File: src/rtl/regfile_wb_queue.sv
// regfile_wb_queue: in-order write-back FIFO feeding the register file write port, with bypassed read operands.
module regfile_wb_queue #(
  parameter int DATA_WIDTH = 32,
  parameter int DEPTH      = 4
) (
  input  logic                    clk,
  input  logic                    rst,
  input  logic                    in_valid,
  output logic                    in_ready,
  input  logic [4:0]              in_rd,
  input  logic [DATA_WIDTH-1:0]   in_data,
  input  logic                    hold,
  output logic                    we,
  output logic [4:0]              rd,
  output logic [DATA_WIDTH-1:0]   data,
  input  logic [4:0]              rs,
  input  logic [4:0]              rt,
  input  logic [DATA_WIDTH-1:0]   a_rf,
  input  logic [DATA_WIDTH-1:0]   b_rf,
  output logic [DATA_WIDTH-1:0]   a,
  output logic [DATA_WIDTH-1:0]   b,
  output logic [$clog2(DEPTH):0]  count,
  output logic                    full,
  output logic                    empty
);
  localparam int PW = $clog2(DEPTH);
  localparam int CW = PW + 1;
  logic [4:0]            ent_rd_q   [DEPTH];
  logic [DATA_WIDTH-1:0] ent_data_q [DEPTH];
  logic [PW-1:0]         wr_ptr_q, rd_ptr_q;
  logic [CW-1:0]         count_q, count_d;
  logic                  we_q;
  logic [4:0]            rd_q;
  logic [DATA_WIDTH-1:0] data_q;
  logic                  push, pop;
  assign empty    = count_q == '0;
  assign full     = count_q == CW'(DEPTH);
  assign in_ready = !full;
  assign count    = count_q;
  assign we       = we_q;
  assign rd       = rd_q;
  assign data     = data_q;
  // writes to r0 are accepted by the handshake but never queued
  assign push     = in_valid && in_ready && (in_rd != 5'd0);
  assign pop      = !empty && !hold;
  assign count_d  = count_q + CW'(push) - CW'(pop);
  always_ff @(posedge clk or negedge rst) begin
    if (!rst) begin
      wr_ptr_q <= '0;
      rd_ptr_q <= '0;
      count_q  <= '0;
      we_q     <= 1'b0;
      rd_q     <= '0;
      data_q   <= '0;
    end else begin
      count_q <= count_d;
      we_q    <= pop;
      if (push) wr_ptr_q <= wr_ptr_q + PW'(1);
      if (pop) begin
        rd_ptr_q <= rd_ptr_q + PW'(1);
        rd_q     <= ent_rd_q[rd_ptr_q];
        data_q   <= ent_data_q[rd_ptr_q];
      end
    end
  end
  always_ff @(posedge clk) begin
    if (push) begin
      ent_rd_q[wr_ptr_q]   <= in_rd;
      ent_data_q[wr_ptr_q] <= in_data;
    end
  end
  // scan oldest to youngest so the youngest matching queued entry wins over the output stage
  always_comb begin
    a = (we_q && rd_q == rs) ? data_q : a_rf;
    b = (we_q && rd_q == rt) ? data_q : b_rf;
    for (int i = 0; i < DEPTH; i++) begin
      if (CW'(i) < count_q) begin
        if (ent_rd_q[rd_ptr_q + PW'(i)] == rs) a = ent_data_q[rd_ptr_q + PW'(i)];
        if (ent_rd_q[rd_ptr_q + PW'(i)] == rt) b = ent_data_q[rd_ptr_q + PW'(i)];
      end
    end
    if (rs == 5'd0) a = '0;
    if (rt == 5'd0) b = '0;
  end
endmodule

File: config.mk
export PLATFORM = asap7
export DESIGN_NAME = regfile_wb_queue
export DESIGN_NICKNAME = d
export VERILOG_FILES = /design/src/rtl/regfile_wb_queue.sv
export SDC_FILE = /design/constraint.sdc
export NUM_CORES = 1
export LEC_CHECK = 0
export BUFFER_PORTS_ARGS = -buffer_cell BUFx4_ASAP7_75t_R
export CAP_MARGIN = 20
export CORE_MARGIN = 2
export CORE_UTILIZATION = 35
export CORNER = BC
export DETAILED_ROUTE_END_ITERATION = 12
export SYNTH_ARGS = -nofsm -noshare
export SYNTH_HDL_FRONTEND = slang
export SYNTH_SLANG_ARGS = --single-unit
File: constraint.sdc
# times in ps, capacitances in fF
create_clock -name clk -period 565 [get_ports clk]
set_clock_uncertainty 15 [all_clocks]
set_input_delay 113 -clock clk [delete_from_list [all_inputs] [get_ports clk]]
set_output_delay 113 -clock clk [all_outputs]
set_load 0.5 [all_outputs]
==> impl_results.md, run 1 <==
- Outcome: completed
- Peak VDD IR: 5.645 mV
- M3 WL: 2956 µm
- Tot GR Track Use: 9.216%
- First-iteration detailed-routing DRC count: 587
- Logic pwr share: about two thirds
- Final Setup Violations: 0
- Count of final max-slew check failures: 0
- Die area: about 920 µm²
- CP Capture Type: output port
- Cell family with most CP delay: compound AO/OA/AOI/OAI gates
- Dominant synthesized flop cell: DFFHQNx1
- Reg clk slew, reported paths: 13 ps
- Cell area after synthesis: 243.0 µm²
- WS Path Type: register to output port
- Buffers plus inverters on the worst setup path: 4
- Tmin final: about 560 ps
- Num CTS Buffers: 17
- Die W: 30.35 µm
- H-tree depth: 4
- Number of global-route vias before repair: 17.11k
- Commonest non-fill, non-tap cell in the layout: AO21x1
- Setup TNS Final: 0 ps
- Worst Hold Margin: 33.61 ps
- Crit-path slowest cell: OA211x2
- Sequential Power Share: 22.0%
- Clock Latency Late Sink: between 60 and 70 ps
- Internal: approximately 0.0033 W
- Synth unique cells: between 40 and 50
- Post-synth top area share: between 15 and 20%
- Crit path DAT: around 430 ps
- Register area share after synthesis: 24.78%
- Cell count after synthesis: between 2k and 2.5k
- Post-DP HPWL: 5601 µm
- Largest fanout on the critical path: 74
- Ys async rst share: about a quarter
- Cell chain of the critical path: BUFx6f > BUFx3 > BUFx3 > OA211x2 > AO21x1 > NOR2x1 > AOI221x1 > AO221x1 > AO32x2 > BUFx4
- Area growth syn-to-layout: 12.52%
- Max-Cap Viols: 0
- Synth Warn #: 1
- Cts hold-fix bufs: 0
- Core box area: 688.7 µm²
- Final ANT Viol Nets: 0
- Area leader, netlist: DFFHQNx1
- Worst-Margin Slew: roughly 250 ps
- Most used cell, CP: BUFx3
- # DRC: 0
- Placed cells: roughly 2.4k
- First-pass GRT wire length: 10650 µm
- Critical Path RT: 437 ps
- Slowest stage delay, CP: a little over 50 ps
- Area used by multi-input combinational logic: between 150 and 200 µm²
- RePlAce Congestion: 0.6247
- Final WL: ~7400 µm
- Total power: between 0.005 and 0.006 W
- Clock sink count: 193
- Reg area: ~60 µm²
- Number of port buffers: 222
- Startpoint types: register
- Pleak: 164.6 nW
- Root Buffer Master: BUFx8
- FF+latch count, synth: 193
- Rel. slew slack: 21.12%
- Power Dens Cells: 21390 mW/mm²
- Largest net degree at the start of global routing: 125
- Share of cells above drive strength 1: 36.63%
- Part of the power in the clock network: 9.9%
- Routed len/inst: 2.989 µm
- Switching share of power: between 40% and 50%
- Final Instance Count excl. Fillers: between 2k and 2.5k
- Fillcell total: ~3.5k
- Die Ht: 30.35 µm
- WL M2: ~3100 µm
- Most frequent cells in the layout: AO21x1 (320), NAND2x1 (247), BUFx4 (222)
- Mapped Avg Cell Area: 0.1167 µm²
- Hold Crit Class: register to register
- Initial Utilization: around a third
- Nets: 2339
- Via Count: 20.64k
- Routed wl M4: 951 µm
- Max Clk Rate: 1.782 GHz
- Number of vias per cell: ~8.3
- Net switching power: 0.002538 W
- Grt total ovfl: 0
- CTS tree: built
- Period utilization: 99.30%
- RSZ-0062 raised after global routing: false
- Hold Fails Final Rpt: 0
- I/O pin total: approximately 220
- Synth top area cells: DFFHQNx1 (18%), AO21x1 (12%), NAND2x1 (8.9%)
- # diodes: 0
- Clock Path Buffers: 2
- Row cnt: 97
- Drt pass-1 iters: 4
synth_stat cells (2+ instances only):
library cell  number
NAND3x1            5
BUFx6f             9
AOI221x1          32
AO21x1           321
AOI21x1           38
BUFx2            166
OR4x1              2
AND2x2            53
AOI211x1           4
BUFx4f             4
AOI22x1            4
XNOR2x2           31
XOR2x2             5
AO32x2            30
OAI21x1           12
AO211x2           11
OR5x1              3
DFFHQNx1         148
OA211x2          183
OA21x2           169
BUFx12f            7
AO32x1            32
INVx1            164
AO221x1           64
BUFx3             22
XNOR2x1            3
AND3x1            11
NAND2x1          248
NOR2x1           217
AND4x1             2
DFFASRHQNx1       45
OR3x1             19
AO22x1             3
OR2x2              5
repair_timing:
action,4_1_cts,5_1_grt
gates resized for setup,0,3
pin swaps,0,1
setup buffers,3,11
gates cloned,1,0
endpoints found under the setup margin,17,16
path summary, 6_finish.rpt:
path                                    from                 to  slack (ps)  depth (start not counted)
min in group asynchronous                rst           data[14]          38                          1
max reg2reg                      rd_ptr_q[0]           data[13]         234                          7
max in group asynchronous                rst        rd_ptr_q[1]         442                          1
max                              rd_ptr_q[0]              a[13]           4                         10
min reg2reg                ent_data_q[1][14]  ent_data_q[1][14]          34                          2
min                        ent_data_q[1][14]  ent_data_q[1][14]          34                          2
layer usage:
layer,vias up,part of all wire (%),track usage (%)
M3,1614,40,15.00
M6,0,0,0
M7,-,0,0
M1,7605,-,-
M2,11160,42,23.77
M5,2,5.0,3.261
M4,252,13,3.593
power groups by stage:
stage,Clock (W),Combinational (W),Sequential (W)
6_report,0.000578,0.00398,0.00129
5_1_grt,0.000603,0.00412,0.00131
4_1_cts,0.000585,0.00393,0.00129
3_5_place_dp,0,0.00390,0.00131
3_3_place_gp,0,0.00387,0.00131
2_1_floorplan,0,0.00323,0.00126
registers in the layout (all words and copies together), names as in the netlist:
signal	flops
ent_rd_q	20
wr_ptr_q	2
we	1
rd	5
rd_ptr_q	2
count	3
data	32
ent_data_q	128
logic make-up after synthesis:
logic type	after synthesis	share of synthesized area, %
AOI/OAI and AO/OA	905	41.37
DFF	193	24.78
buffers and inverters	374	10.28
other	1	0.01800
adders and majority gates	1	0.08399
xor gates and xnor gates	39	2.592
and+or+nand+nor	570	20.88
area by class of cell:
cell class | count | area share (%)
clock buffer | 17 | 1.941
clock inverter | 15 | 1.600
inverter | 166 | 2.687
multi-input combinational | 1515 | 57.76
sequential | 193 | 22.02
tap | 243 | 2.591
tie | 45 | 0.7198
timing repair buffer | 284 | 10.65
timing repair inverter | 1 | 0.03199
worst reg2reg max path: stages (launching register included):
cell and delay, ps:
DFFASRHQNx1 45, BUFx6f 19, BUFx3 18, BUFx3 26, NAND2x1 117, OA211x2 25
AO21x1 27, OA21x2 26
through the flow:
step	cell area, µm²	setup WS (ps)	utilization, %
final	273.4	3.978	39.70
after global routing	273.4	4.126	39.70
after CTS	272.4	14.94	39.55
after detailed placement	262.3	62.31	38.09
after global placement	262.3	61.96	38.09
after floorplan	244.9	103.4	-
Power figures use the tool's default switching activity.
==> run 2, diff against run 1 <==
Settings changed: SKIP_CTS_REPAIR_TIMING set to 1.
Clock period 565 ps to 630 ps, I/O delays scaled along.
==> run 2 against run 1 <==
Net effect:
- total power is 10% lower
- register-to-register slack improved by 42 ps
- worst hold slack improved by 0.26 ps
- clock power is 4.8% lower
- critical path depth is the same
- sequential share of layout area is 0.15 points higher
- wire length shrank 0.53%
- first-iteration DRC count increased by 0.68%
- largest cell class unchanged
- largest power group unchanged
==> impl_results.md, run 2 (synthesis gave the netlist of run 1 again) <==
- Outcome: completed
- RSZ-0062 raised after global routing: false
- Hold depth: 2
- RR Startpoint: count[1]
- Worst-Margin Slew: approximately 270 ps
- Share of cells above drive strength 1: 35.88%
- Routed wl M4: 989 µm
- Rel. slew slack: roughly 15%
- Routed len/inst: 3.001 µm
- R2r setup slk: approximately 280 ps
- Die W: 30.35 µm
- FF-to-FF path depth: 7
- Nets: around 2.3k
- Final WL: 7371 µm
- H-tree depth: 4
- Final Setup Violations: 0
- Sequential Power Share: a little over a fifth
- Part of the power in the clock network: 10.5%
- Initial Utilization: 35.28%
- Crit path DAT: 472 ps
- Max Clk Rate: between 1.5 and 2 GHz
- Crit-path slowest cell: OA211x2
- RePlAce Congestion: 0.6141
- Reg clk slew, reported paths: 19 ps
- Power Dens Cells: 19370 mW/mm²
- Hold Crit Class: register to register
- Largest net degree at the start of global routing: between 100 and 150
- Root Buffer Master: BUFx8
- WHS Endpoint: ent_data_q[1][0]
- Logic pwr share: 67.5%
- Max FFs per register: 128
- Commonest non-fill, non-tap cell in the layout: AO21x1
- Setup TNS Final: 0 ps
- # diodes: 0
- Hold wc startpoint: ent_data_q[1][0]
- Die area: 921.1 µm²
- Final ANT Viol Nets: 0
- WS Path Type: register to output port
- Most frequent cells in the layout: AO21x1 (321), NAND2x1 (248), BUFx4 (222)
- Num CTS Buffers: 17
- Via Count: 20.39k
- Row cnt: 97
- Max-Cap Viols: 0
- Net switching power: 0.002291 W
- Number of port buffers: 222
- Switching share of power: 43.55%
- Internal: slightly below 0.003 W
- Peak VDD IR: 4.889 mV
- Tmin final: between 600 and 700 ps
- FF-to-FF End: ent_data_q[0][9]
- Tot GR Track Use: 9.194%
- Hold Fails Final Rpt: 0
- CTS tree: built
- Critical Path RT: ~490 ps
- Area growth syn-to-layout: 11.74%
- Number of vias per cell: 8.302
- Cell chain of the critical path: BUFx3 > BUFx6f > OA211x2 > NOR2x1 > XNOR2x2 > OR4x1 > OR2x2 > OA211x2 > AO32x2 > BUFx4
- Count of final max-slew check failures: 0
- Die Ht: 30.35 µm
- Largest fanout on the critical path: 120
- Number of global-route vias before repair: 17.02k
- Pleak: 162.1 nW
- Clock Path Buffers: 2
- Most used cell, CP: OA211x2
- First-iteration detailed-routing DRC count: 591
- I/O pin total: about 220
- Largest reg by FF count: ent_data_q
- CP Capture Type: output port
- M3 WL: 2930 µm
- Period utilization: 97.31%
- Clock Latency Late Sink: around 66 ps
- WL M2: around 3100 µm
- First-pass GRT wire length: 10600 µm
- Post-DP HPWL: 5603 µm
- # DRC: 0
- Clock sink count: between 150 and 200
- Drt pass-1 iters: 5
- Core box area: just under 700 µm²
- Slowest stage delay, CP: ~50 ps
- Total power: 0.005260 W
- Grt total ovfl: 0
- Startpoint types: register
run 2: cell count changes in the layout (fill, tap and decap cells not counted), moves of 3 or more:
cell          previous run  this run
BUFx3                   44        27
CKINVDCx6p67             4         0
BUFx6f                  18        13
CKINVDCx12               0         3
run 2: how the worst max path moves through the flow:
| stage | from | to | slack [ps] | cells past startpoint |
|---|---|---|---|---|
| 4_1_cts | rd_ptr_q[1] | b[4] | 4 | 10 |
| 3_3_place_gp | rd_ptr_q[1] | b[4] | 81 | 10 |
| 2_1_floorplan | rs[1] | a[10] | 142 | 11 |
| 5_1_grt | rd_ptr_q[1] | a[2] | 3 | 10 |
| 6_report | rd_ptr_q[1] | a[3] | 17 | 10 |
| 3_5_place_dp | rd_ptr_q[1] | b[4] | 77 | 10 |
run 2: critical path, delay by kind of cell, from the launching register on:
| kind | cells | cell delay [ps] |
|---|---|---|
| AND/OR/NAND/NOR | 3 | 77 |
| AO/OA/AOI/OAI | 3 | 130 |
| XOR/XNOR | 1 | 26 |
| flip-flops | 1 | 46 |
| buffers and inverters | 3 | 94 |
run 2: cell type report:
type / count / area (µm²)
tie cells: 45 / 1.968
clock buffers: 17 / 5.307
fillers: 3459 / 417.2
clock inverters: 15 / 4.797
inverters: 166 / 7.348
flip-flops and latches: 193 / 60.22
repair buffers: 262 / 26.91
multi-input cells: 1515 / 157.9
well taps: 243 / 7.086
run 2: power groups by stage:
stage	Sequential, W	Clock (W)	Combinational [W]
after floorplan	0.00113	0	0.00290
after global placement	0.00117	0	0.00349
after detailed placement	0.00117	0	0.00351
after CTS	0.00116	0.000556	0.00352
after global routing	0.00117	0.000570	0.00369
final	0.00116	0.000550	0.00355
run 2: through the flow:
step / hold slack, ps / instances / instance area [µm²] / utilization [%] / worst slack, ps
after floorplan: 31.44 / 2127 / 244.9 / - / 142.4
after CTS: 34.07 / 2456 / 271.5 / 39.42 / 3.782
after detailed placement: 33.51 / 2424 / 261.4 / 37.95 / 76.77
after global routing: 35.72 / 2456 / 271.5 / 39.43 / 3.419
final: 33.87 / 2456 / 271.5 / 39.43 / 16.93
after global placement: 33.12 / 2424 / 261.4 / 37.95 / 80.56
run 2: routing by layer:
layer  vias to the layer above  part of all wire [%]  global-route usage (%)
M1                        7558                     -                       -
M2                       11000                    42                   23.14
M3                        1572                    40                   15.07
M4                         260                    13                   4.130
M5                           4                   5.1                   3.202
M6                           0                 0.014                       0
M7                           -                     0                       0
==> run 3, diff against run 2 <==
Settings changed: CORE_MARGIN 2 to 0.5.
==> run 3 against run 2 <==
Net effect:
- final area is essentially flat
- wire length shrank 6.1%
- utilization hardly changed
- critical endpoint is now a[10]
==> impl_results.md, run 3 (synthesis gave the netlist of run 1 again) <==
- Tmin final: around 600 ps
- Startpoint types: register
- Clock Path Buffers: 2
- CTS tree: built
- H-tree depth: 4
- Hold Fails Final Rpt: 0
- Number of global-route vias before repair: 16.89k
- First-pass GRT wire length: 9976 µm
- Die area: 748.0 µm²
- Fillcell total: 3450
- Outcome: completed
- Routed len/inst: 2.817 µm
- # diodes: 0
- Worst Hold Margin: 33.74 ps
- Clock sink count: ~190
- Pleak: 161.9 nW
- Rel. slew slack: 17.82%
- Final WL: approximately 6900 µm
- Commonest non-fill, non-tap cell in the layout: AO21x1
- Setup WS post-layout: 13.67 ps
- Root Buffer Master: BUFx8
- Max-Cap Viols: 0
- Grt total ovfl: 0
- Core box area: 688.7 µm²
- Nets: ~2.3k
- Reg clk slew, reported paths: 14 ps
- Area growth syn-to-layout: 11.75%
- Max FFs per register: ~130
- Initial Utilization: 35.28%
- Final ANT Viol Nets: 0
- RePlAce Congestion: between 0.6 and 0.7
- I/O pin total: 223
- Period utilization: 97.83%
- Die W: 27.35 µm
- Count of final max-slew check failures: 0
- Max Clk Rate: 1.623 GHz
- Peak VDD IR: 5.329 mV
- WS Path Type: register to output port
- Row cnt: 97
- Largest net degree at the start of global routing: 125
- Hold Crit Class: register to register
- Largest fanout on the critical path: between 40 and 50
- # DRC: 0
- RSZ-0062 raised after global routing: false
- Number of port buffers: 222
- First-iteration detailed-routing DRC count: 625
- Setup TNS Final: 0 ps
- Num CTS Buffers: 17
- Final Setup Violations: 0
- Clock Latency Late Sink: 68 ps
- Dpl ws: 70.53 ps
- Die Ht: 27.35 µm
- Most frequent cells in the layout: AO21x1 (321), NAND2x1 (248), BUFx4 (222)
- Largest reg by FF count: ent_data_q
- WL M2: roughly 3100 µm
- Routed wl M4: slightly above 800 µm
- Via Count: 20.38k
- Number of vias per cell: 8.298
- Drt pass-1 iters: 5
- Share of cells above drive strength 1: 35.88%
- Power Dens Cells: 19320 mW/mm²
- Crit path DAT: 475 ps
- Worst-Margin Slew: 263.0 ps
- Critical Path RT: just under 500 ps
- Post-DP HPWL: around 5300 µm
- Tot GR Track Use: 10.85%
- M3 WL: roughly 2700 µm
- CP Capture Type: output port
## run 3: cell types whose count changed in the layout (fill, tap and decap cells not counted), moves of 2 or more
| cell | previous run | this run |
|---|---|---|
| CKINVDCx8 | 3 | 1 |
| BUFx6f | 13 | 10 |
| CKINVDCx6p67 | 0 | 2 |
| BUFx3 | 27 | 29 |
## run 3: stage by stage
step                util, %  instances  power (W)  instance area, µm²
CTS                   39.39       2455   0.005205               271.3
detailed placement    37.91       2423   0.004656               261.1
global route          39.43       2456   0.005412               271.6
finish                39.43       2456   0.005248               271.6
global placement      37.91       2423   0.004629               261.1
floorplan                 -       2127   0.004029               244.9
## run 3: layout make-up
type / count / area, µm² / share of cell area [%]
well taps: 243 / 7.086 / 2.609
inverters: 166 / 7.348 / 2.706
tie cells: 45 / 1.968 / 0.7248
clock inverters: 15 / 4.884 / 1.798
multi-input cells: 1515 / 157.9 / 58.13
repair buffers: 262 / 26.91 / 9.910
clock buffers: 17 / 5.307 / 1.954
flip-flops and latches: 193 / 60.22 / 22.17
## run 3: final timing paths
kind | from | endpoint | slack [ps] | depth (start not counted)
worst min-delay path | ent_data_q[1][31] | ent_data_q[1][31] | 34 | 2
worst max register to register | count[1] | ent_data_q[2][15] | 283 | 7
worst max-delay path | rd_ptr_q[0] | a[10] | 14 | 11
min in group asynchronous | rst | wr_ptr_q[0] | 49 | 1
max in group asynchronous | rst | data[13] | 489 | 1
worst min register to register | ent_data_q[1][31] | ent_data_q[1][31] | 34 | 2
## run 3: per-layer routing
layer  global-route usage [%]  share of wire [%]  up-vias
M1                          -                  -     7558
M2                      29.91                 45    11100
M3                      17.43                 39     1514
M4                      3.316                 12      208
M5                      3.141                3.9        2
M6                          0              0.029        0
M7                          0                  0        -
## run 3: critical path, stage by stage (launching register included)
cell and delay [ps]:
DFFASRHQNx1 67, BUFx3 47, AND2x2 34, AO211x2 22, NAND2x1 17, XOR2x2 31, OR4x2 14, BUFx3 31
AOI221x1 37, AO221x1 28, AO32x2 28, BUFx4 20
## run 3: where the power goes
part	internal (W)	leakage, nW	switching, W
Sequential	0.000889	28.5	0.000270
Clock	0.000283	7.94	0.000267
Combinational	0.00180	125	0.00174
